This design was run with modified .lib files in place of the original ASAP7 PDK's. Gate delays, capacitances and power were changed (see the excerpt below), so these are not the results of the original ASAP7. The PDK's .lef, .gds and wire RC files are unchanged.

--- src/rtl/cpu_mailbox.sv ---
// cpu_mailbox: 6502-bus 4-byte register window linking the CPU and FPGA logic through RX/TX byte FIFOs.
// Build option: define CPU_MAILBOX_IRQ_EN to enable the RX-not-empty interrupt and CTRL irq_en bit.
module cpu_mailbox #(
    parameter int DEPTH = 16,
    parameter int SYNC  = 2
) (
    input  logic       clk_src,
    input  logic       rst_n,
    input  logic       cpu_clk_out,
    input  logic       cs_n,
    input  logic       rw,
    input  logic [1:0] address,
    input  logic [7:0] data_in,
    output logic [7:0] data_out,
    output logic       data_oe,
    input  logic [7:0] rx_data,
    input  logic       rx_valid,
    output logic       rx_ready,
    output logic [7:0] tx_data,
    output logic       tx_valid,
    input  logic       tx_ready,
    output logic       irq_n
);
    localparam int AW = $clog2(DEPTH);
    localparam int BW = 13;
    localparam logic [BW-1:0] BUS_IDLE  = {1'b0, 1'b1, 11'b0};
    localparam logic [AW:0]   CNT_EMPTY = (AW+1)'(0);
    localparam logic [AW:0]   CNT_FULL  = (AW+1)'(DEPTH);
    localparam logic [AW-1:0] PTR_ZERO  = AW'(0);
    localparam logic [AW-1:0] PTR_ONE   = AW'(1);

    // Bus bundle layout: {phi2, cs_n, rw, address[1:0], data_in[7:0]}
    logic [BW-1:0] sync_q [SYNC];
    logic [BW-2:0] lat_q;
    logic          phi2_prev_q;
    logic [BW-1:0] bus_s;
    logic          commit_s, lat_rw_s;
    logic [1:0]    lat_addr_s;
    logic [7:0]    lat_data_s;

    assign bus_s      = sync_q[SYNC-1];
    assign lat_rw_s   = lat_q[10];
    assign lat_addr_s = lat_q[9:8];
    assign lat_data_s = lat_q[7:0];
    assign commit_s   = phi2_prev_q & ~bus_s[BW-1] & ~lat_q[11];

    // Synchronize bus pins, latch the sampled set during PHI2 high, track PHI2 for the falling edge
    always_ff @(posedge clk_src or negedge rst_n) begin
        if (!rst_n) begin
            for (int i = 0; i < SYNC; i++) sync_q[i] <= BUS_IDLE;
            lat_q       <= BUS_IDLE[BW-2:0];
            phi2_prev_q <= 1'b0;
        end else begin
            sync_q[0] <= {cpu_clk_out, cs_n, rw, address, data_in};
            for (int i = 1; i < SYNC; i++) sync_q[i] <= sync_q[i-1];
            if (bus_s[BW-1]) lat_q <= bus_s[BW-2:0];
            else             lat_q <= lat_q;
            phi2_prev_q <= bus_s[BW-1];
        end
    end

    logic rd_data_s, wr_data_s, wr_ctrl_s, flush_s, clr_s;
    assign rd_data_s = commit_s &  lat_rw_s & (lat_addr_s == 2'd0);
    assign wr_data_s = commit_s & ~lat_rw_s & (lat_addr_s == 2'd0);
    assign wr_ctrl_s = commit_s & ~lat_rw_s & (lat_addr_s == 2'd2);
    assign flush_s   = wr_ctrl_s & lat_data_s[1];
    assign clr_s     = wr_ctrl_s & lat_data_s[0];

    logic [7:0]    rx_mem [DEPTH];
    logic [7:0]    tx_mem [DEPTH];
    logic [AW-1:0] rx_wp_q, rx_rp_q, tx_wp_q, tx_rp_q;
    logic [AW:0]   rx_cnt_q, tx_cnt_q;
    logic          rx_ovf_q, tx_ovf_q;
    logic          rx_full_s, rx_nempty_s, tx_full_s;
    logic          rx_push_s, rx_pop_s, rx_drop_s, tx_push_s, tx_pop_s, tx_drop_s;

    assign rx_full_s   = (rx_cnt_q == CNT_FULL);
    assign rx_nempty_s = (rx_cnt_q != CNT_EMPTY);
    assign tx_full_s   = (tx_cnt_q == CNT_FULL);
    assign tx_valid    = (tx_cnt_q != CNT_EMPTY);
    assign rx_ready    = ~rx_full_s;
    assign tx_data     = tx_valid ? tx_mem[tx_rp_q] : 8'h00;

    // A pop in the same clock frees a slot, so a push into a full FIFO is still accepted
    assign rx_pop_s  = rd_data_s & rx_nempty_s;
    assign rx_push_s = rx_valid & (~rx_full_s | rx_pop_s);
    assign rx_drop_s = rx_valid & rx_full_s & ~rx_pop_s;
    assign tx_pop_s  = tx_ready & tx_valid;
    assign tx_push_s = wr_data_s & (~tx_full_s | tx_pop_s);
    assign tx_drop_s = wr_data_s & tx_full_s & ~tx_pop_s;

    // FIFO storage writes
    always_ff @(posedge clk_src) begin
        if (rx_push_s & ~flush_s) rx_mem[rx_wp_q] <= rx_data;
        if (tx_push_s & ~flush_s) tx_mem[tx_wp_q] <= lat_data_s;
    end

    // FIFO pointers, counts and sticky overflow flags; flush and clear take priority
    always_ff @(posedge clk_src or negedge rst_n) begin
        if (!rst_n) begin
            rx_wp_q <= PTR_ZERO; rx_rp_q <= PTR_ZERO; rx_cnt_q <= CNT_EMPTY;
            tx_wp_q <= PTR_ZERO; tx_rp_q <= PTR_ZERO; tx_cnt_q <= CNT_EMPTY;
            rx_ovf_q <= 1'b0;
            tx_ovf_q <= 1'b0;
        end else begin
            if (flush_s) begin
                rx_wp_q <= PTR_ZERO; rx_rp_q <= PTR_ZERO; rx_cnt_q <= CNT_EMPTY;
                tx_wp_q <= PTR_ZERO; tx_rp_q <= PTR_ZERO; tx_cnt_q <= CNT_EMPTY;
            end else begin
                if (rx_push_s) rx_wp_q <= rx_wp_q + PTR_ONE;
                if (rx_pop_s)  rx_rp_q <= rx_rp_q + PTR_ONE;
                rx_cnt_q <= rx_cnt_q + (AW+1)'(rx_push_s) - (AW+1)'(rx_pop_s);
                if (tx_push_s) tx_wp_q <= tx_wp_q + PTR_ONE;
                if (tx_pop_s)  tx_rp_q <= tx_rp_q + PTR_ONE;
                tx_cnt_q <= tx_cnt_q + (AW+1)'(tx_push_s) - (AW+1)'(tx_pop_s);
            end
            if (clr_s)                     rx_ovf_q <= 1'b0;
            else if (rx_drop_s & ~flush_s) rx_ovf_q <= 1'b1;
            else                           rx_ovf_q <= rx_ovf_q;
            if (clr_s)                     tx_ovf_q <= 1'b0;
            else if (tx_drop_s & ~flush_s) tx_ovf_q <= 1'b1;
            else                           tx_ovf_q <= tx_ovf_q;
        end
    end

    logic irq_en_s;
`ifdef CPU_MAILBOX_IRQ_EN
    logic irq_en_q, irq_n_q;
    assign irq_en_s = irq_en_q;
    assign irq_n    = irq_n_q;

    // Interrupt enable and registered active-low request while RX holds data
    always_ff @(posedge clk_src or negedge rst_n) begin
        if (!rst_n) begin
            irq_en_q <= 1'b0;
            irq_n_q  <= 1'b1;
        end else begin
            if (wr_ctrl_s) irq_en_q <= lat_data_s[2];
            else           irq_en_q <= irq_en_q;
            irq_n_q <= ~(irq_en_q & rx_nempty_s);
        end
    end
`else
    assign irq_en_s = 1'b0;
    assign irq_n    = 1'b1;
`endif

    logic [7:0] status_s, rx_head_s;
    assign status_s  = {4'b0000, tx_ovf_q, rx_ovf_q, tx_full_s, rx_nempty_s};
    assign rx_head_s = rx_nempty_s ? rx_mem[rx_rp_q] : 8'h00;
    assign data_oe   = ~cs_n & rw & cpu_clk_out;

    // Read mux driven by the raw CPU address
    always_comb begin
        data_out = 8'h00;
        case (address)
            2'd0:    data_out = rx_head_s;
            2'd1:    data_out = status_s;
            2'd2:    data_out = {5'b00000, irq_en_s, 2'b00};
            default: data_out = 8'h00;
        endcase
    end
endmodule

--- config.mk ---
export PLATFORM = asap7
export DESIGN_NAME = cpu_mailbox
export DESIGN_NICKNAME = d
export VERILOG_FILES = /design/src/rtl/cpu_mailbox.sv
export SDC_FILE = /design/constraint.sdc
export NUM_CORES = 1
export LEC_CHECK = 0
export ABC_AREA = 1
export ABC_CLOCK_PERIOD_IN_PS = 542
export BUFFER_PORTS_ARGS = -buffer_cell BUFx2_ASAP7_75t_R
export CAP_MARGIN = 25
export CORE_AREA = 1 1 23.6 26.1
export CORNER = WC
export DETAILED_ROUTE_END_ITERATION = 8
export DIE_AREA = 0 0 24.6 27.1
export GPL_TIMING_DRIVEN = 0
export PLACE_DENSITY_LB_ADDON = 0.1
export SYNTH_ARGS = -nofsm -noshare
export SYNTH_HDL_FRONTEND = slang
export SYNTH_SLANG_ARGS = --single-unit
export WC_NLDM_LIB_FILES = /design/modified/asap7sc7p5t_AO_RVT_SS_nldm_211120.lib /design/modified/asap7sc7p5t_INVBUF_RVT_SS_nldm_220122.lib /design/modified/asap7sc7p5t_OA_RVT_SS_nldm_211120.lib /design/modified/asap7sc7p5t_SIMPLE_RVT_SS_nldm_211120.lib /design/modified/asap7sc7p5t_SEQ_RVT_SS_nldm_220123.lib
--- constraint.sdc ---
# times in ps, capacitances in fF
create_clock -name clk_src -period 542 [get_ports clk_src]
set_input_delay 54.2 -clock clk_src [delete_from_list [all_inputs] [get_ports clk_src]]
set_output_delay 54.2 -clock clk_src [all_outputs]
set_load 0.5 [all_outputs]
--- asap7_excerpts/config.mk ---
# From asap7/config.mk (excerpt)
# A value set with ?= is a default, which the design's own settings replace.
export DONT_USE_CELLS          = *x1p*_ASAP7* *xp*_ASAP7*
export DONT_USE_CELLS          += SDF* ICG*
export IO_PLACER_H             ?= M4
export IO_PLACER_V             ?= M5
export PLACE_DENSITY ?= 0.60
export MIN_ROUTING_LAYER       ?= M2
export MIN_CLK_ROUTING_LAYER   ?= M4
export MAX_ROUTING_LAYER       ?= M7
--- asap7_excerpts/tech.lef ---
# From asap7/lef/asap7_tech_1x_201209.lef (excerpt)
LAYER M1
  TYPE ROUTING ;
  DIRECTION VERTICAL ;
  PITCH 0.036 ;
  WIDTH 0.018 ;
END M1
LAYER M2
  TYPE ROUTING ;
  DIRECTION HORIZONTAL ;
  WIDTH 0.018 ;
  PITCH 0.045 0.036 ;
END M2
LAYER M3
  TYPE ROUTING ;
  DIRECTION VERTICAL ;
  PITCH 0.036 ;
  WIDTH 0.018 ;
END M3
LAYER M4
  TYPE ROUTING ;
  DIRECTION HORIZONTAL ;
  PITCH 0.048 ;
  WIDTH 0.024 ;
END M4
LAYER M5
  TYPE ROUTING ;
  DIRECTION VERTICAL ;
  PITCH 0.048 ;
  WIDTH 0.024 ;
END M5
LAYER M6
  TYPE ROUTING ;
  DIRECTION HORIZONTAL ;
  PITCH 0.064 ;
  WIDTH 0.032 ;
END M6
LAYER M7
  TYPE ROUTING ;
  DIRECTION VERTICAL ;
  PITCH 0.064 ;
  WIDTH 0.032 ;
  TYPE ROUTING ;
  DIRECTION VERTICAL ;
END M7
# From asap7/lef/asap7sc7p5t_28_R_1x_220121a.lef (excerpt)
SITE asap7sc7p5t
  CLASS CORE ;
  SIZE 0.054 BY 0.270 ;
END asap7sc7p5t
--- asap7_excerpts/setRC.tcl ---
# From asap7/setRC.tcl (excerpt)
# Resistance in kohm and capacitance in fF, per um of wire. Final timing uses extracted values instead.
set_layer_rc -layer M2 -resistance 4.62311E-02 -capacitance 1.84542E-01
set_layer_rc -layer M3 -resistance 3.63251E-02 -capacitance 1.53955E-01
set_layer_rc -layer M4 -resistance 2.03083E-02 -capacitance 1.89434E-01
set_layer_rc -layer M5 -resistance 1.93005E-02 -capacitance 1.71593E-01
set_layer_rc -layer M6 -resistance 1.18619E-02 -capacitance 1.76146E-01
set_layer_rc -layer M7 -resistance 1.25311E-02 -capacitance 1.47030E-01
set_wire_rc -signal -resistance 3.23151E-02 -capacitance 1.73323E-01
set_wire_rc -clock -resistance 5.13971E-02 -capacitance 1.44549E-01
--- asap7_excerpts/modified/cells.lib ---
/* modified .lib: these are not the original PDK's values */
/* Excerpt of the modified library that the flow read. Cells: for some kinds of gate, the type with
   the most total area after synthesis (run 1). Some cells of the worst setup path after layout (run
   1) are included. Some of that path's arcs have their delay table, with only the index points near
   the path's slews and loads. The other tables are samples, cut to their first index points. All
   files have the units and conditions of the first. Other cells, attributes and tables are omitted.
   */
/* /design/modified/asap7sc7p5t_AO_RVT_SS_nldm_211120.lib (modified) */
library (asap7sc7p5t_AO_RVT_SS_nldm_211120) {
  delay_model : table_lookup;
  capacitive_load_unit (1,ff);
  leakage_power_unit : "1pW";
  time_unit : "1ps";
  voltage_unit : "1V";
  nom_voltage : 0.63;
  lu_table_template (delay_template_7x7_x1) {
    variable_1 : input_net_transition;
    variable_2 : total_output_net_capacitance;
  }
  power_lut_template (power_template_7x7_x1) {
    variable_1 : input_transition_time;
    variable_2 : total_output_net_capacitance;
  }
  cell (AO21x1_ASAP7_75t_R) {
    area : 0.08748;
    leakage_power () {
      value : 2792.25;
    }
    pin (Y) {
      direction : output;
      function : "(A1 * A2) + (B)";
      timing () {
        related_pin : "A2";
        timing_sense : positive_unate;
        timing_type : combinational;
        cell_rise (delay_template_7x7_x1) {
          index_1 ("40, 80");
          index_2 ("0.72, 1.44");
          values ( \
            "25.0564, 28.8407", \
            "30.4666, 34.3225" \
          );
        }
        cell_fall (delay_template_7x7_x1) {
          index_1 ("20, 40");
          index_2 ("1.44, 2.88, 5.76");
          values ( \
            "26.8389, 32.5313, 42.9258", \
            "30.9359, 36.643, 46.989" \
          );
        }
      }
      internal_power () {
        related_pin : "B";
        when : "(!A1 * !A2)";
        rise_power (power_template_7x7_x1) {
          index_1 ("5, 10, 20");
          index_2 ("0.72, 1.44");
          values ( \
            "0.0908241, 0.0938036", \
            "0.0881933, 0.091288", \
            "0.0833561, 0.0860944" \
          );
        }
      }
    }
    pin (A1) {
      direction : input;
      capacitance : 0.555666;
    }
    pin (A2) {
      direction : input;
      capacitance : 0.570512;
    }
    pin (B) {
      direction : input;
      capacitance : 0.571472;
    }
  }
}
/* /design/modified/asap7sc7p5t_INVBUF_RVT_SS_nldm_220122.lib (modified) */
library (asap7sc7p5t_INVBUF_RVT_SS_nldm_211120) {
  lu_table_template (delay_template_7x7_x1) {
    variable_1 : input_net_transition;
    variable_2 : total_output_net_capacitance;
  }
  cell (BUFx2_ASAP7_75t_R) {
    area : 0.0729;
    leakage_power () {
      value : 4092.4;
    }
    pin (Y) {
      direction : output;
      function : "A";
    }
    pin (A) {
      direction : input;
      capacitance : 0.73949;
    }
  }
  cell (BUFx3_ASAP7_75t_R) {
    area : 0.08748;
    pin (Y) {
      direction : output;
      function : "A";
      timing () {
        related_pin : "A";
        timing_sense : positive_unate;
        timing_type : combinational;
        cell_rise (delay_template_7x7_x1) {
          index_1 ("20, 40, 80, 160");
          index_2 ("2.88, 5.76, 11.52, 23.04");
          values ( \
            "24.0841, 29.3061, 39.172, 58.5248", \
            "29.348, 34.5464, 44.4053, 63.7842", \
            "37.0369, 42.3727, 52.307, 71.6167", \
            "47.8581, 53.3674, 63.259, 82.673" \
          );
        }
      }
    }
    pin (A) {
      direction : input;
      capacitance : 0.858052;
    }
  }
  cell (INVx1_ASAP7_75t_R) {
    area : 0.04374;
    leakage_power () {
      value : 1591.11;
    }
    pin (Y) {
      direction : output;
      function : "!A";
    }
    pin (A) {
      direction : input;
      capacitance : 0.769759;
    }
  }
  cell (INVx2_ASAP7_75t_R) {
    area : 0.05832;
    pin (Y) {
      direction : output;
      function : "!A";
      timing () {
        related_pin : "A";
        timing_sense : negative_unate;
        timing_type : combinational;
        cell_fall (delay_template_7x7_x1) {
          index_1 ("20, 40, 80");
          index_2 ("5.76, 11.52");
          values ( \
            "22.1444, 35.0912", \
            "29.3044, 42.3421", \
            "40.275, 56.5831" \
          );
        }
      }
    }
    pin (A) {
      direction : input;
      capacitance : 1.47545;
    }
  }
}
/* /design/modified/asap7sc7p5t_OA_RVT_SS_nldm_211120.lib (modified) */
library (asap7sc7p5t_OA_RVT_SS_nldm_211120) {
  lu_table_template (delay_template_7x7_x1) {
    variable_1 : input_net_transition;
    variable_2 : total_output_net_capacitance;
  }
  cell (OAI21x1_ASAP7_75t_R) {
    area : 0.11664;
    leakage_power () {
      value : 3322.03;
    }
    pin (Y) {
      direction : output;
      function : "(!A1 * !A2) + (!B)";
      timing () {
        related_pin : "A1";
        timing_sense : negative_unate;
        timing_type : combinational;
        cell_rise (delay_template_7x7_x1) {
          index_1 ("5, 10, 20");
          index_2 ("0.72, 1.44, 2.88");
          values ( \
            "15.1121, 19.7883, 28.9971", \
            "16.5229, 21.1769, 30.4519", \
            "19.5484, 24.2141, 33.5061" \
          );
        }
      }
    }
    pin (A1) {
      direction : input;
      capacitance : 1.47038;
    }
    pin (A2) {
      direction : input;
      capacitance : 1.25034;
    }
    pin (B) {
      direction : input;
      capacitance : 1.66961;
    }
  }
}
/* /design/modified/asap7sc7p5t_SIMPLE_RVT_SS_nldm_211120.lib (modified) */
library (asap7sc7p5t_SIMPLE_RVT_SS_nldm_211120) {
  lu_table_template (delay_template_7x7_x1) {
    variable_1 : input_net_transition;
    variable_2 : total_output_net_capacitance;
  }
  power_lut_template (power_template_7x7_x1) {
    variable_1 : input_transition_time;
    variable_2 : total_output_net_capacitance;
  }
  cell (AND3x1_ASAP7_75t_R) {
    area : 0.08748;
    leakage_power () {
      value : 1824.44;
    }
    pin (Y) {
      direction : output;
      function : "(A * B * C)";
      timing () {
        related_pin : "A";
        timing_sense : positive_unate;
        timing_type : combinational;
        cell_rise (delay_template_7x7_x1) {
          index_1 ("5, 10");
          index_2 ("0.72, 1.44");
          values ( \
            "23.3014, 27.5402", \
            "24.1809, 28.3948" \
          );
        }
      }
    }
    pin (A) {
      direction : input;
      capacitance : 0.680348;
    }
    pin (B) {
      direction : input;
      capacitance : 0.633805;
    }
    pin (C) {
      direction : input;
      capacitance : 0.632825;
    }
  }
  cell (FAx1_ASAP7_75t_R) {
    area : 0.20412;
    leakage_power () {
      value : 6179.25;
    }
    pin (CON) {
      direction : output;
      function : "(!A * !B) + (!A * !CI) + (!B * !CI)";
      timing () {
        related_pin : "A";
        timing_sense : negative_unate;
        timing_type : combinational;
        cell_rise (delay_template_7x7_x1) {
          index_1 ("5, 10");
          index_2 ("0.72, 1.44");
          values ( \
            "26.7022, 35.2445", \
            "28.2619, 36.8304" \
          );
        }
      }
    }
    pin (SN) {
      direction : output;
      function : "(A * B * !CI) + (A * !B * CI) + (!A * B * CI) + (!A * !B * !CI)";
    }
    pin (A) {
      direction : input;
      capacitance : 1.9;
    }
    pin (B) {
      direction : input;
      capacitance : 2.07894;
    }
    pin (CI) {
      direction : input;
      capacitance : 1.57759;
    }
  }
  cell (NAND2x1_ASAP7_75t_R) {
    area : 0.08748;
    leakage_power () {
      value : 2427.36;
    }
    pin (Y) {
      direction : output;
      function : "(!A) + (!B)";
      internal_power () {
        related_pin : "B";
        rise_power (power_template_7x7_x1) {
          index_1 ("5, 10, 20");
          index_2 ("0.72, 1.44");
          values ( \
            "0.170317, 0.175645", \
            "0.163323, 0.169993", \
            "0.157891, 0.161489" \
          );
        }
      }
    }
    pin (A) {
      direction : input;
      capacitance : 1.08213;
    }
    pin (B) {
      direction : input;
      capacitance : 1.0816;
    }
  }
  cell (NAND3x1_ASAP7_75t_R) {
    area : 0.16038;
    pin (Y) {
      direction : output;
      function : "(!A) + (!B) + (!C)";
      timing () {
        related_pin : "B";
        timing_sense : negative_unate;
        timing_type : combinational;
        cell_rise (delay_template_7x7_x1) {
          index_1 ("20, 40");
          index_2 ("2.88, 5.76");
          values ( \
            "23.4902, 35.2536", \
            "28.0197, 39.8137" \
          );
        }
      }
    }
    pin (A) {
      direction : input;
      capacitance : 1.4102;
    }
    pin (B) {
      direction : input;
      capacitance : 1.3702;
    }
    pin (C) {
      direction : input;
      capacitance : 1.30956;
    }
  }
  cell (NOR2x1_ASAP7_75t_R) {
    area : 0.08748;
    leakage_power () {
      value : 2502.18;
    }
    pin (Y) {
      direction : output;
      function : "(!A * !B)";
      timing () {
        related_pin : "B";
        timing_sense : negative_unate;
        timing_type : combinational;
        cell_rise (delay_template_7x7_x1) {
          index_1 ("40, 80, 160");
          index_2 ("1.44, 2.88, 5.76");
          values ( \
            "23.1012, 31.7859, 47.5718", \
            "29.0616, 40.8173, 58.7585", \
            "36.3991, 52.0652, 75.8803" \
          );
        }
      }
    }
    pin (A) {
      direction : input;
      capacitance : 0.949607;
    }
    pin (B) {
      direction : input;
      capacitance : 0.965211;
    }
  }
  cell (OR2x2_ASAP7_75t_R) {
    area : 0.08748;
    leakage_power () {
      value : 4330.93;
    }
    pin (Y) {
      direction : output;
      function : "(A) + (B)";
      timing () {
        related_pin : "A";
        timing_sense : positive_unate;
        timing_type : combinational;
        cell_rise (delay_template_7x7_x1) {
          index_1 ("5, 10, 20");
          index_2 ("1.44, 2.88");
          values ( \
            "25.7096, 30.9391", \
            "27.5655, 32.7901", \
            "31.082, 36.2931" \
          );
        }
      }
    }
    pin (A) {
      direction : input;
      capacitance : 0.662248;
    }
    pin (B) {
      direction : input;
      capacitance : 0.681549;
    }
  }
  cell (TIEHIx1_ASAP7_75t_R) {
    area : 0.04374;
    leakage_power () {
      value : 1.97491;
    }
    pin (H) {
      direction : output;
      function : "1";
    }
  }
  cell (XOR2x2_ASAP7_75t_R) {
    area : 0.16038;
    leakage_power () {
      value : 6912.21;
    }
    pin (Y) {
      direction : output;
      function : "(A * !B) + (!A * B)";
      timing () {
        related_pin : "A";
        timing_sense : positive_unate;
        timing_type : combinational;
        when : "!B";
        cell_rise (delay_template_7x7_x1) {
          index_1 ("5, 10, 20");
          index_2 ("1.44, 2.88");
          values ( \
            "27.8611, 33.0108", \
            "29.0896, 34.2283", \
            "31.2059, 36.3444" \
          );
        }
      }
    }
    pin (A) {
      direction : input;
      capacitance : 1.04212;
    }
    pin (B) {
      direction : input;
      capacitance : 1.10842;
    }
  }
}
/* /design/modified/asap7sc7p5t_SEQ_RVT_SS_nldm_220123.lib (modified) */
library (asap7sc7p5t_SEQ_RVT_SS_nldm_220123) {
  lu_table_template (delay_template_7x7) {
    variable_1 : input_net_transition;
    variable_2 : total_output_net_capacitance;
  }
  power_lut_template (passive_power_template_7x1) {
    variable_1 : input_transition_time;
  }
  cell (DFFASRHQNx1_ASAP7_75t_R) {
    area : 0.37908;
    pin (QN) {
      direction : output;
      function : "IQN";
      timing () {
        related_pin : "CLK";
        timing_sense : non_unate;
        timing_type : rising_edge;
        cell_rise (delay_template_7x7) {
          index_1 ("20, 40");
          index_2 ("0.72, 1.44, 2.88");
          values ( \
            "50.2023, 55.2573, 63.6151", \
            "54.5066, 59.5489, 67.9049" \
          );
        }
      }
    }
    pin (CLK) {
      direction : input;
      capacitance : 0.533798;
    }
    pin (D) {
      direction : input;
      capacitance : 0.649208;
    }
    pin (RESETN) {
      direction : input;
      capacitance : 0.865951;
    }
    pin (SETN) {
      direction : input;
      capacitance : 1.26248;
    }
    ff (IQN,IQNN) {
      clear : "!SETN";
      clocked_on : "CLK";
      next_state : "!D";
      preset : "!RESETN";
    }
  }
  cell (DFFHQNx1_ASAP7_75t_R) {
    area : 0.2916;
    leakage_power () {
      value : 4344.57;
    }
    pin (QN) {
      direction : output;
      function : "IQN";
    }
    pin (CLK) {
      direction : input;
      capacitance : 0.549365;
      internal_power () {
        when : "(!D * !QN)";
        fall_power (passive_power_template_7x1) {
          index_1 ("5, 10");
          values ( \
            "0.34299, 0.341391" \
          );
        }
      }
    }
    pin (D) {
      direction : input;
      capacitance : 0.645413;
    }
    ff (IQN,IQNN) {
      clocked_on : "CLK";
      next_state : "!D";
    }
  }
}
The following results are with the modified .lib, not the original.
Cells and area after synthesis (run 1), for the excerpt's cell types
{ "synth_cells_by_type": {"columns": ["lib_cell", "count", "total_area_um2"], "rows": [
  ["DFFHQNx1", 256, 74.650],
  ["NAND2x1", 376, 32.892],
  ["NAND3x1", 184, 29.510],
  ["DFFASRHQNx1", 67, 25.398],
  ["AO21x1", 194, 16.971],
  ["INVx1", 249, 10.891],
  ["AND3x1", 121, 10.585],
  ["BUFx2", 100, 7.290],
  ["NOR2x1", 57, 4.986],
  ["OAI21x1", 15, 1.750],
  ["BUFx3", 9, 0.787],
  ["XOR2x2", 4, 0.642],
  ["FAx1", 2, 0.408],
  ["INVx2", 4, 0.233],
  ["OR2x2", 2, 0.175],
  ["TIEHIx1", 1, 0.044],
  ["types not in the excerpt (20)", 251, 32.557],
  ["all cells", 1892, 249.770]
]} }

Slew, load and delay along the final worst setup path (run 1)
With extracted wires. A load is pins plus wire; the timer also models wire resistance, so a delay can differ from the table's value at that load.
{ "layout_launch": {"path_type": "reg2out", "launch_clk_at_ps": 104.5} }
{ "layout_path_arcs": {"columns": ["lib_cell", "arc", "edge_in_out", "input_wire_delay_ps", "in_slew_ps", "fanout", "output_load_fF", "cell_delay_ps", "out_arrival_ps"], "rows": [
  ["DFFASRHQNx1", "CLK to QN", "rise to rise", 0.0, 24.0, 1, 0.96, 52.7, 157.2],
  ["BUFx3", "A to Y", "rise to rise", 0.1, 20.7, 10, 10.83, 36.2, 193.5],
  ["INVx2", "A to Y", "rise to fall", 3.1, 49.1, 7, 6.61, 33.4, 230.0],
  ["NOR2x1", "B to Y", "fall to rise", 0.8, 40.9, 2, 1.54, 23.8, 254.7],
  ["BUFx2", "A to Y", "rise to rise", 0.1, 30.3, 10, 9.68, 47.0, 301.7],
  ["BUFx3", "A to Y", "rise to rise", 0.6, 60.3, 10, 13.11, 49.5, 351.8],
  ["AOI22x1", "B1 to Y", "rise to fall", 2.9, 57.4, 1, 0.70, 17.0, 371.6],
  ["AO21x1", "A2 to Y", "fall to fall", 0.1, 24.9, 1, 2.14, 30.5, 402.1],
  ["NAND3x1", "B to Y", "fall to rise", 0.4, 22.0, 1, 3.10, 24.5, 427.0],
  ["AO21x1", "A2 to Y", "rise to rise", 1.1, 53.7, 1, 1.07, 28.7, 456.8],
  ["BUFx2", "A to Y", "rise to rise", 0.2, 16.6, 1, 0.63, 20.0, 477.0]
]} }
{ "layout_path_end": {"arrival_ps": 477.0, "t_required_ps": 487.8, "setup_slack_ps": 10.8} }

The following results are with the modified .lib, not the original.
==> results of run 1 <==
==> per-stage QoR <==
step	util, %	power, mW	setup WS (ps)
after CTS	48.35	2.113	1.181
after global placement	46.48	1.742	70.82
after global routing	48.39	2.182	0.5672
after detailed placement	46.60	1.748	67.60
after floorplan	-	1.578	118.2
final	48.39	2.109	10.78
==> flip-flops by register name, summed over array words and instances (netlist names) <==
signal,count
tx_rp_q,4
tx_ovf_q,1
phi2_prev_q,1
rx_cnt_q,5
sync_q,13
rx_mem,128
rx_wp_q,4
bus_s,13
lat_q,12
tx_cnt_q,5
rx_rp_q,4
rx_ovf_q,1
tx_mem,128
tx_wp_q,4
==> where the power goes <==
| part | internal, mW | total [mW] | switching, mW | leakage, nW |
|---|---|---|---|---|
| combinational | 0.387 | 1.05 | 0.663 | 3380 |
| sequential | 0.593 | 0.688 | 0.0930 | 1290 |
| clock | 0.135 | 0.367 | 0.231 | 297 |
| total | 1.12 | 2.11 | 0.988 | 4960 |
==> kinds of logic after synthesis <==
kind of cell    count (synthesis)
compound gates                399
xor+xnor                        4
flops                         323
other cells                     1
simple gates                  787
fa+ha+maj                       2
buf+inv                       376
==> worst min-delay path by stage <==
| stage | from | end | slack, ps | depth (start not counted) |
|---|---|---|---|---|
| floorplan | rst_n | bus_s[11] | 28 | 0 |
| finish | rw | sync_q[23] | 7 | 3 |
| global placement | sync_q[16] | bus_s[3] | 45 | 1 |
| detailed placement | sync_q[15] | bus_s[2] | 45 | 1 |
| global route | rw | sync_q[23] | 2 | 3 |
| CTS | address[0] | sync_q[21] | 0.6 | 3 |
==> what timing repair did <==
| action | CTS | global route |
|---|---|---|
| endpoints found under the setup margin | 1 | 12 |
| endpoints found under the hold margin | 57 | 2 |
| resized for setup | 1 | 3 |
| hold buffers | 45 | 2 |
==> layout make-up <==
cell class | count | area [µm²]
Fill cell | 2939 | 289.4
Timing Repair Buffer | 84 | 6.634
Tie cell | 68 | 2.974
Sequential cell | 323 | 100.0
Clock buffer | 21 | 5.978
Tap cell | 184 | 5.365
Inverter | 253 | 11.14
Multi-Input combinational cell | 1192 | 128.0
Buffer | 123 | 10.64
Clock inverter | 8 | 0.5395
==> critical path, cell delays in order (launching register included) <==
cell,delay (ps)
DFFASRHQNx1,53
BUFx3,36
INVx2,33
NOR2x1,24
BUFx2,47
BUFx3,49
AOI22x1,17
AO21x1,30
NAND3x1,25
AO21x1,29
BUFx2,20
==> layer usage <==
| metal | wire length (µm) | vias up |
|---|---|---|
| M2 | 2296 | 9331 |
| M1 | - | 6401 |
| M6 | 0 | 0 |
| M4 | 279 | 72 |
| M3 | 3269 | 610 |
| M5 | 109 | 0 |
| M7 | 0 | - |
==> Yosys cell counts, types with 6 or more instances <==
library cell  instances
INVx1               249
DFFASRHQNx1          67
NAND2x1             376
AO221x1              37
AND2x2               24
AOI21x1             105
NAND2x2              10
BUFx4f                7
AO21x1              194
BUFx2               100
AND3x1              121
AOI221x1              8
NAND3x1             184
BUFx12f               6
BUFx3                 9
OA21x2               16
OAI21x1              15
AOI22x1              12
DFFHQNx1            256
NOR2x1               57
==> flow_summary.json, run 1 <==
{
  "grt_pass1_wl_mm": 8.739,
  "ys.flop_type": "DFFHQNx1",
  "start_util_pct": 44.55,
  "portBuffers": 35,
  "die-area_um2": 666.7,
  "layout_common_cells": "NAND2x1, DFFHQNx1, INVx1, AO21x1, NAND3x1",
  "core-area_um2": 560.7,
  "min_period_over_period_pct": 98.01,
  "route.detailed.vias_per_inst": 7.276,
  "end_kind": "output port",
  "die_h_um": 27.10,
  "reg2reg_setup_slack_ps": 75,
  "placed_cells": 2180,
  "rsz0062_at_grt": "false",
  "leakage_nw": 4965,
  "yosysSeqAreaShare_pct": 40.06,
  "hold_slack_ps": 7.252,
  "netlist_instances": 1892,
  "area_growth_pct": 8.628,
  "synthesis.area_um2": 249.8,
  "synth-adder-area-share_pct": 0.1634,
  "endpoint": "data_out[1]",
  "globalplace.congestion": 0.5816,
  "r2r_start": "tx_cnt_q[2]",
  "timing.fmax_mhz": 1882,
  "startpoint_type": "register",
  "track_usage_pct": 10.59,
  "vias": 16410,
  "ys_warn_count": 1,
  "finalSetupViolations": 0,
  "clkTransAtPathRegs_ps": 24,
  "fp.dieW_um": 24.60,
  "grtUsagem4_pct": 1.042,
  "synth_xor_area_share_pct": 0.2568,
  "synth_top_cell_by_area": "DFFHQNx1",
  "ant_nets": 0,
  "cp_max_fo": 10,
  "drtIter0Drc": 220,
  "synth_top_area_share_pct": 29.89,
  "drv_slew": 0,
  "first_pass_iters": 4,
  "top_usage_layer": "M3",
  "nets": 2089,
  "reg2reg_depth": 14,
  "crit_type": "reg2out",
  "period_needed_ps": 531.2,
  "status": "complete, no violations",
  "synthTopCellsByArea": "DFFHQNx1, NAND2x1, NAND3x1",
  "fin_cells": 2256,
  "p_per_area_mw_per_mm2": 7771,
  "async_flop_share_pct": 20.74,
  "htree_levels": 1,
  "holdCritPathClass": "in2reg",
  "final_common_cell": "NAND2x1",
  "r2r_end": "tx_cnt_q[4]",
  "grt_max_degree": 31,
  "cts.sinks": 323,
  "drc": 0,
  "grt_pass1_vias": 14790,
  "fin_area_um2": 271.3,
  "dpl_cell_area_um2": 261.3,
  "diodes": 0,
  "synth_compound_area_share_pct": 17.23,
  "use_m2_pct": 23.23,
  "finClkSkew_ps": 13.19,
  "grt_use_m3_pct": 24.88,
  "postCtsSetupRepairBufs": 0,
  "hold_violations": 0,
  "peakVddDrop_uv": 2708,
  "tightest_slew_ps": 244.3,
  "grt.overflow.total": 0,
  "rows": 92,
  "cts_root_buffer": "BUFx8",
  "crit_start": "rx_rp_q[0]",
  "routed_wl_mm": 5.954,
  "setup_tns_ps": 0,
  "syn_area_per_cell_um2": 0.1320,
  "drv_cap": 0,
  "max_slew_margin_pct": 23.65,
  "dp_hpwl_mm": 4.382,
  "arrival_ps": 477,
  "boundaryPins": 45,
  "ys_seq_elements": 323,
  "synth_simple_gate_area_share_pct": 33.57,
  "cts_buffers": 17,
  "synth_cell_type_count": 36,
  "clock_latency_ps": 105,
  "synth_comb_area_leader": "simple AND/OR/NAND/NOR gates",
  "drive_gt1_share_pct": 14.91,
  "cts_tree": "done",
  "route.detailed.wl_per_inst_um": 2.639,
  "crit_required_ps": 488,
  "clockBufferDepth": 3
}
Note: power is estimated with default switching activity, not from simulation.
==> run 2: changes to the inputs <==
--- a/config.mk
+++ b/config.mk
@@ -6,12 +6,12 @@
 export NUM_CORES = 1
 export LEC_CHECK = 0
-export ABC_AREA = 1
+export ABC_AREA = 0
 export ABC_CLOCK_PERIOD_IN_PS = 542
 export BUFFER_PORTS_ARGS = -buffer_cell BUFx2_ASAP7_75t_R
 export CAP_MARGIN = 25
-export CORE_AREA = 1 1 23.6 26.1
+export CORE_AREA = 1 1 22.7 25
 export CORNER = WC
 export DETAILED_ROUTE_END_ITERATION = 8
-export DIE_AREA = 0 0 24.6 27.1
+export DIE_AREA = 0 0 23.7 26
 export GPL_TIMING_DRIVEN = 0
 export PLACE_DENSITY_LB_ADDON = 0.1
--- a/constraint.sdc
+++ b/constraint.sdc
@@ -3,3 +3,3 @@
 set_input_delay 54.2 -clock clk_src [delete_from_list [all_inputs] [get_ports clk_src]]
 set_output_delay 54.2 -clock clk_src [all_outputs]
-set_load 0.5 [all_outputs]
+set_load 1 [all_outputs]
The following results are with the modified .lib, not the original.
==> run 2 against run 1 <==
Worst setup slack gained 0.84 ps. Fmax grew 0.16%. Register-to-register slack lost 59 ps. Critical path depth shrank 2. Critical path type unchanged. Critical endpoint is now tx_data[2].
==> flow_summary.json, run 2 <==
{
  "syn_area_per_cell_um2": 0.1268,
  "cts_buffers": 16,
  "peakVddDrop_uv": 4254,
  "period_needed_ps": 530.4,
  "synth_cell_type_count": 38,
  "synthesis.area_um2": 229.6,
  "tightest_slew_ps": 154.3,
  "clkTransAtPathRegs_ps": 28,
  "htree_levels": 1,
  "diodes": 0,
  "grt_max_degree": 29,
  "portBuffers": 43,
  "min_period_over_period_pct": 97.86,
  "fp.dieW_um": 23.70,
  "cts.sinks": 323,
  "setup_tns_ps": 0,
  "nets": 2014,
  "finalWorstSetupSlack_ps": 11.62,
  "ys_warn_count": 1,
  "yosysMostFrequentCell": "DFFHQNx1",
  "synth_top_cell_by_area": "DFFHQNx1",
  "cpMaxStageDelayCell": "OA211x2",
  "boundaryPins": 45,
  "drc": 0,
  "leakage_nw": 4935,
  "clockBufferDepth": 3,
  "switching_share_pct": 41.15,
  "yosysSeqAreaShare_pct": 43.57,
  "synth_commonest_cells": "DFFHQNx1, INVx1, NAND2x1",
  "die-area_um2": 616.2,
  "start_util_pct": 44.63,
  "rows": 88,
  "timing.fmax_mhz": 1885,
  "holdCritPathClass": "in2reg",
  "ys_seq_elements": 323,
  "drv_cap": 0,
  "routed_wl_mm": 5.651,
  "crit_chain": "BUFx2 -> BUFx4f -> BUFx2 -> OA211x2 -> OR3x1 -> AND3x1 -> OA21x2 -> BUFx2",
  "route.detailed.wl_per_inst_um": 2.601,
  "grt.overflow.total": 0,
  "globalplace.congestion": 0.5696,
  "final_common_cell": "DFFHQNx1",
  "end_kind": "output port",
  "rsz0062_at_grt": "false",
  "reg_top3": "rx_mem x128, tx_mem x128",
  "grt_pass1_vias": 14390,
  "area_growth_pct": 9.791,
  "ant_nets": 0,
  "critPathMaxStageDelay_ps": 57,
  "finalSetupViolations": 0,
  "switching_power_uw": 835.6,
  "crit_required_ps": 488,
  "async_flop_share_pct": 20.74,
  "core-area_um2": 514.5,
  "path_common_cell": "BUFx2",
  "arrival_ps": 476,
  "cp_top_family": "buffers and inverters",
  "synthTopCellsByArea": "DFFHQNx1, DFFASRHQNx1, NAND2x1",
  "combPwrFrac_pct": 48.1,
  "seqPwrFrac_pct": 33.5,
  "die_h_um": 26,
  "crit_type": "reg2out",
  "finClkSkew_ps": 13.90,
  "vias": 16330,
  "layout_common_cells": "DFFHQNx1, INVx1, BUFx2, NAND2x1, AND3x1",
  "synth_top_area_share_pct": 32.51,
  "status": "complete, no violations",
  "cts_root_buffer": "BUFx8",
  "cp_max_fo": 10,
  "place_ws_ps": -5.580,
  "p_int_mw": 1.190,
  "drv_slew": 0,
  "first_pass_iters": 4,
  "clock_latency_ps": 107,
  "p_per_area_mw_per_mm2": 8055,
  "drtIter0Drc": 288,
  "ys.flop_type": "DFFHQNx1",
  "hold_violations": 0,
  "clockPowerShare_pct": 18.4,
  "drive_gt1_share_pct": 30.60,
  "startpoint_type": "register",
  "cts_tree": "done",
  "netlist_instances": 1811,
  "grt_pass1_wl_mm": 8.351,
  "track_usage_pct": 10.84,
  "worst-path-buf-inv": 4,
  "dp_hpwl_mm": 4.140,
  "max_slew_margin_pct": 51.77,
  "route.detailed.vias_per_inst": 7.515
}
==> run 2: path summary, 6_finish.rpt <==
path,startpoint,end,slack [ps],cells after the start
worst max-delay path,tx_rp_q[0],tx_data[2],12,8
worst min-delay path,rx_data[4],rx_mem[10][4],3,3
worst max register to register,lat_q[8],rx_cnt_q[4],16,11
worst min register to register,bus_s[7],lat_q[7],37,1
max in group asynchronous,rst_n,lat_q[11],463,5
min in group asynchronous,rst_n,bus_s[0],8,4
==> run 2: final cells by class <==
class | instances | area, µm²
Clock inverter | 2 | 0.1458
Timing Repair Buffer | 91 | 7.042
Multi-Input combinational cell | 1102 | 108.3
Clock buffer | 26 | 6.736
Fill cell | 2724 | 262.4
Sequential cell | 323 | 100.0
Tap cell | 176 | 5.132
Buffer | 139 | 10.91
Inverter | 246 | 10.79
Tie cell | 68 | 2.974
==> run 2: metal layers <==
layer / up-vias / wire, µm / part of all wire [%] / GRT usage (%)
M1: 6303 / - / - / -
M2: 9246 / 2222 / 39 / 24.59
M3: 714 / 3038 / 54 / 24.87
M4: 68 / 317 / 5.6 / 1.263
M5: 0 / 72 / 1.3 / 1.235
M6: 0 / 0 / 0 / 0
M7: - / 0 / 0 / 0
==> run 2: worst register-to-register path: stages, from the launching register on <==
cell	delay [ps]
DFFASRHQNx1	60
INVx1	29
OR5x1	91
BUFx3	43
XNOR2x2	45
NAND2x1	14
FAx1	46
INVx1	33
OR4x1	60
OA21x2	31
XNOR2x2	37
AND2x2	20
==> run 2: what timing repair did <==
action,CTS,global route
setup buffers,2,1
hold endpoints to repair,34,3
hold buffers,42,1
setup endpoints to repair,17,15
pin swaps,0,1
gates resized for setup,18,8
gates cloned,0,0
==> run 2: power by group through the flow <==
stage	registers, mW	logic [mW]	clock network, mW
3_5_place_dp	0.694	0.955	0
3_3_place_gp	0.694	0.951	0
6_report	0.680	0.977	0.374
4_1_cts	0.681	0.970	0.377
2_1_floorplan	0.684	0.810	0
5_1_grt	0.687	1.01	0.392
==> run 2: stage by stage <==
step                      hold WS, ps  cell area, µm²  instances  utilization [%]  power (mW)
after floorplan                 27.64           232.6       1878                -       1.495
after global placement          45.39           240.8       2097            46.81       1.645
after detailed placement        45.58           241.4       2099            46.91       1.649
after CTS                      0.4992           251.8       2171            48.93       2.027
after global routing           0.4157           252.1       2173            49.00       2.094
final                           2.792           252.1       2173            49.00       2.031
==> run 2: cell families after synthesis <==
kind of cell / after synthesis / synth area share (%)
xor+xnor: 16 / 1.118
other cells: 1 / 0.01905
compound gates: 447 / 20.91
buf+inv: 385 / 9.232
flops: 323 / 43.57
fa+ha+maj: 2 / 0.1778
simple gates: 637 / 24.97
==> run 3: changes to the inputs <==
==> constraint.sdc (replaced) <==
# times in ps, capacitances in fF
create_clock -name clk_src -period 542 [get_ports clk_src]
set_input_delay 108.4 -clock clk_src [delete_from_list [all_inputs] [get_ports clk_src]]
set_output_delay 108.4 -clock clk_src [all_outputs]
set_load 1 [all_outputs]
The following results are with the modified .lib, not the original.
==> run 3 against run 2 <==
Highest routed layer unchanged. The run now ends with negative setup slack unresolved. Combinational power up 6%. First-iteration DRC count up 5.2%. Flip-flop and latch count unchanged. Global-route usage about the same.
==> flow_summary.json, run 3 (synthesis results as in run 2) <==
{
  "end_kind": "output port",
  "layout_common_cells": "DFFHQNx1, INVx1, NAND2x1, AND3x1, AND2x2",
  "drive_gt1_share_pct": 29.47,
  "drv_slew": 0,
  "dpl_cell_area_um2": 241.4,
  "crit_required_ps": 434,
  "postLayoutCoreUtil_pct": 49.27,
  "cts_tree": "done",
  "drtIter0Drc": 303,
  "worst-path-buf-inv": 4,
  "rows": 88,
  "track_usage_pct": 10.86,
  "cts_root_buffer": "BUFx8",
  "startpoint_type": "register",
  "r2r_start": "lat_q[8]",
  "fp.dieW_um": 23.70,
  "hold_violations": 0,
  "placed_cells": 2099,
  "core-area_um2": 514.5,
  "boundaryPins": 45,
  "dp_hpwl_mm": 4.140,
  "total_power_mw": 2.093,
  "cp_max_fo": 10,
  "grt_pass1_vias": 14280,
  "reg2reg_depth": 11,
  "endpoint": "tx_data[2]",
  "wl_m3_mm": 3.022,
  "min_period_over_period_pct": 103.2,
  "status": "finished with violations",
  "finalWorstSetupSlack_ps": -17.32,
  "arrival_ps": 451,
  "cpMaxStageDelayCell": "DFFASRHQNx1",
  "route.detailed.wl_per_inst_um": 2.661,
  "holdCritPathClass": "in2reg",
  "cp_top_family": "buffers and inverters",
  "ant_nets": 0,
  "tightest_slew_ps": 154.2,
  "route.detailed.vias_per_inst": 7.603,
  "reg_top3": "rx_mem x128, tx_mem x128",
  "peakVddDrop_uv": 4592,
  "grt_pass1_wl_mm": 8.351,
  "wl_m2_mm": 2.223,
  "drc": 0,
  "routed_wl_mm": 5.686,
  "clock_latency_ps": 107,
  "die_h_um": 26,
  "grt_max_degree": 29,
  "die-area_um2": 616.2,
  "worst-path-stages": 8,
  "hold_depth": 1,
  "start_util_pct": 44.63,
  "critPathMaxStageDelay_ps": 61,
  "clkTransAtPathRegs_ps": 24,
  "clockBufferDepth": 3,
  "crit_start": "tx_rp_q[0]",
  "fin_area_um2": 253.5,
  "violations": "negative setup slack",
  "reg2reg_setup_slack_ps": 16,
  "r2r_end": "rx_cnt_q[4]",
  "period_needed_ps": 559.3,
  "cts_buffers": 16,
  "crit_chain": "BUFx6f -> BUFx12f -> BUFx12f -> OA211x2 -> OR3x1 -> AND3x1 -> OA21x2 -> BUFx3",
  "rsz0062_at_grt": "true",
  "area_growth_pct": 10.41,
  "leakage_nw": 5100,
  "drv_cap": 0,
  "nets": 1978,
  "dr_wl_m4_um": 347,
  "grt.overflow.total": 0,
  "htree_levels": 1,
  "setup_tns_ps": -195.5,
  "nFillCells": 2710,
  "finalSetupViolations": 16,
  "cts.sinks": 323,
  "path_common_cell": "BUFx12f",
  "first_pass_iters": 4,
  "diodes": 0,
  "vias": 16250,
  "finClkSkew_ps": 14.26,
  "portBuffers": 43,
  "crit_type": "reg2out",
  "fin_cells": 2137,
  "max_slew_margin_pct": 51.82,
  "timing.fmax_mhz": 1788,
  "p_per_area_mw_per_mm2": 8257,
  "final_common_cell": "DFFHQNx1",
  "globalplace.congestion": 0.5696
}
[run 3: per-layer routing]
layer / global-route usage [%] / share of wire (%) / vias up
M7: 0 / 0 / -
M4: 1.307 / 6.1 / 79
M3: 24.65 / 53 / 745
M2: 24.72 / 39 / 9192
M5: 1.443 / 1.6 / 0
M6: 0 / 0 / 0
M1: - / - / 6231
[run 3: worst reg2reg max path: stages (launching register included)]
cell and delay, ps:
DFFASRHQNx1 60, INVx1 29, OR5x1 91, BUFx3 43, XNOR2x2 44, NAND2x1 14, FAx1 46, INVx1 33
OR4x1 60, OA21x2 31, XNOR2x2 37, AND2x2 20
[run 3: timing repair]
| action | in CTS | in global routing |
|---|---|---|
| gates resized for setup | 133 | 11 |
| hold buffers | 0 | 0 |
| endpoints found under the setup margin | 17 | 17 |
| setup buffers | 3 | 1 |
| pin swaps | 26 | 18 |
| gates cloned | 5 | 2 |
[run 3: final cells by class]
cell class,count,area (µm²),area share (%)
multi-input combinational,1102,108.3,42.74
sequential,323,100.0,39.46
buffer,138,13.79,5.441
inverter,246,10.88,4.290
clock buffer,26,6.736,2.657
timing repair buffer,56,5.468,2.157
tap,176,5.132,2.024
tie,68,2.974,1.173
clock inverter,2,0.1458,0.05751
[run 3: per-stage QoR]
step / setup slack [ps] / hold slack [ps]
CTS: -14.78 / 2.901
finish: -17.32 / 7.419
global placement: -6.680 / 45.39
detailed placement: -5.580 / 45.58
global route: -27.81 / 1.446
floorplan: 23.50 / 44.98
[run 3: worst min path at each step]
stage | from | endpoint
after floorplan | sync_q[13] | bus_s[0]
after global placement | sync_q[18] | bus_s[5]
after detailed placement | sync_q[20] | bus_s[7]
after CTS | data_in[1] | sync_q[14]
after global routing | data_in[5] | sync_q[18]
final | data_in[5] | sync_q[18]
[run 3: power by group]
part | total (mW) | leakage [nW] | switching (mW) | internal, mW
Sequential | 0.681 | 1310 | 0.0920 | 0.588
Combinational | 1.04 | 3470 | 0.538 | 0.497
Clock | 0.374 | 316 | 0.226 | 0.148
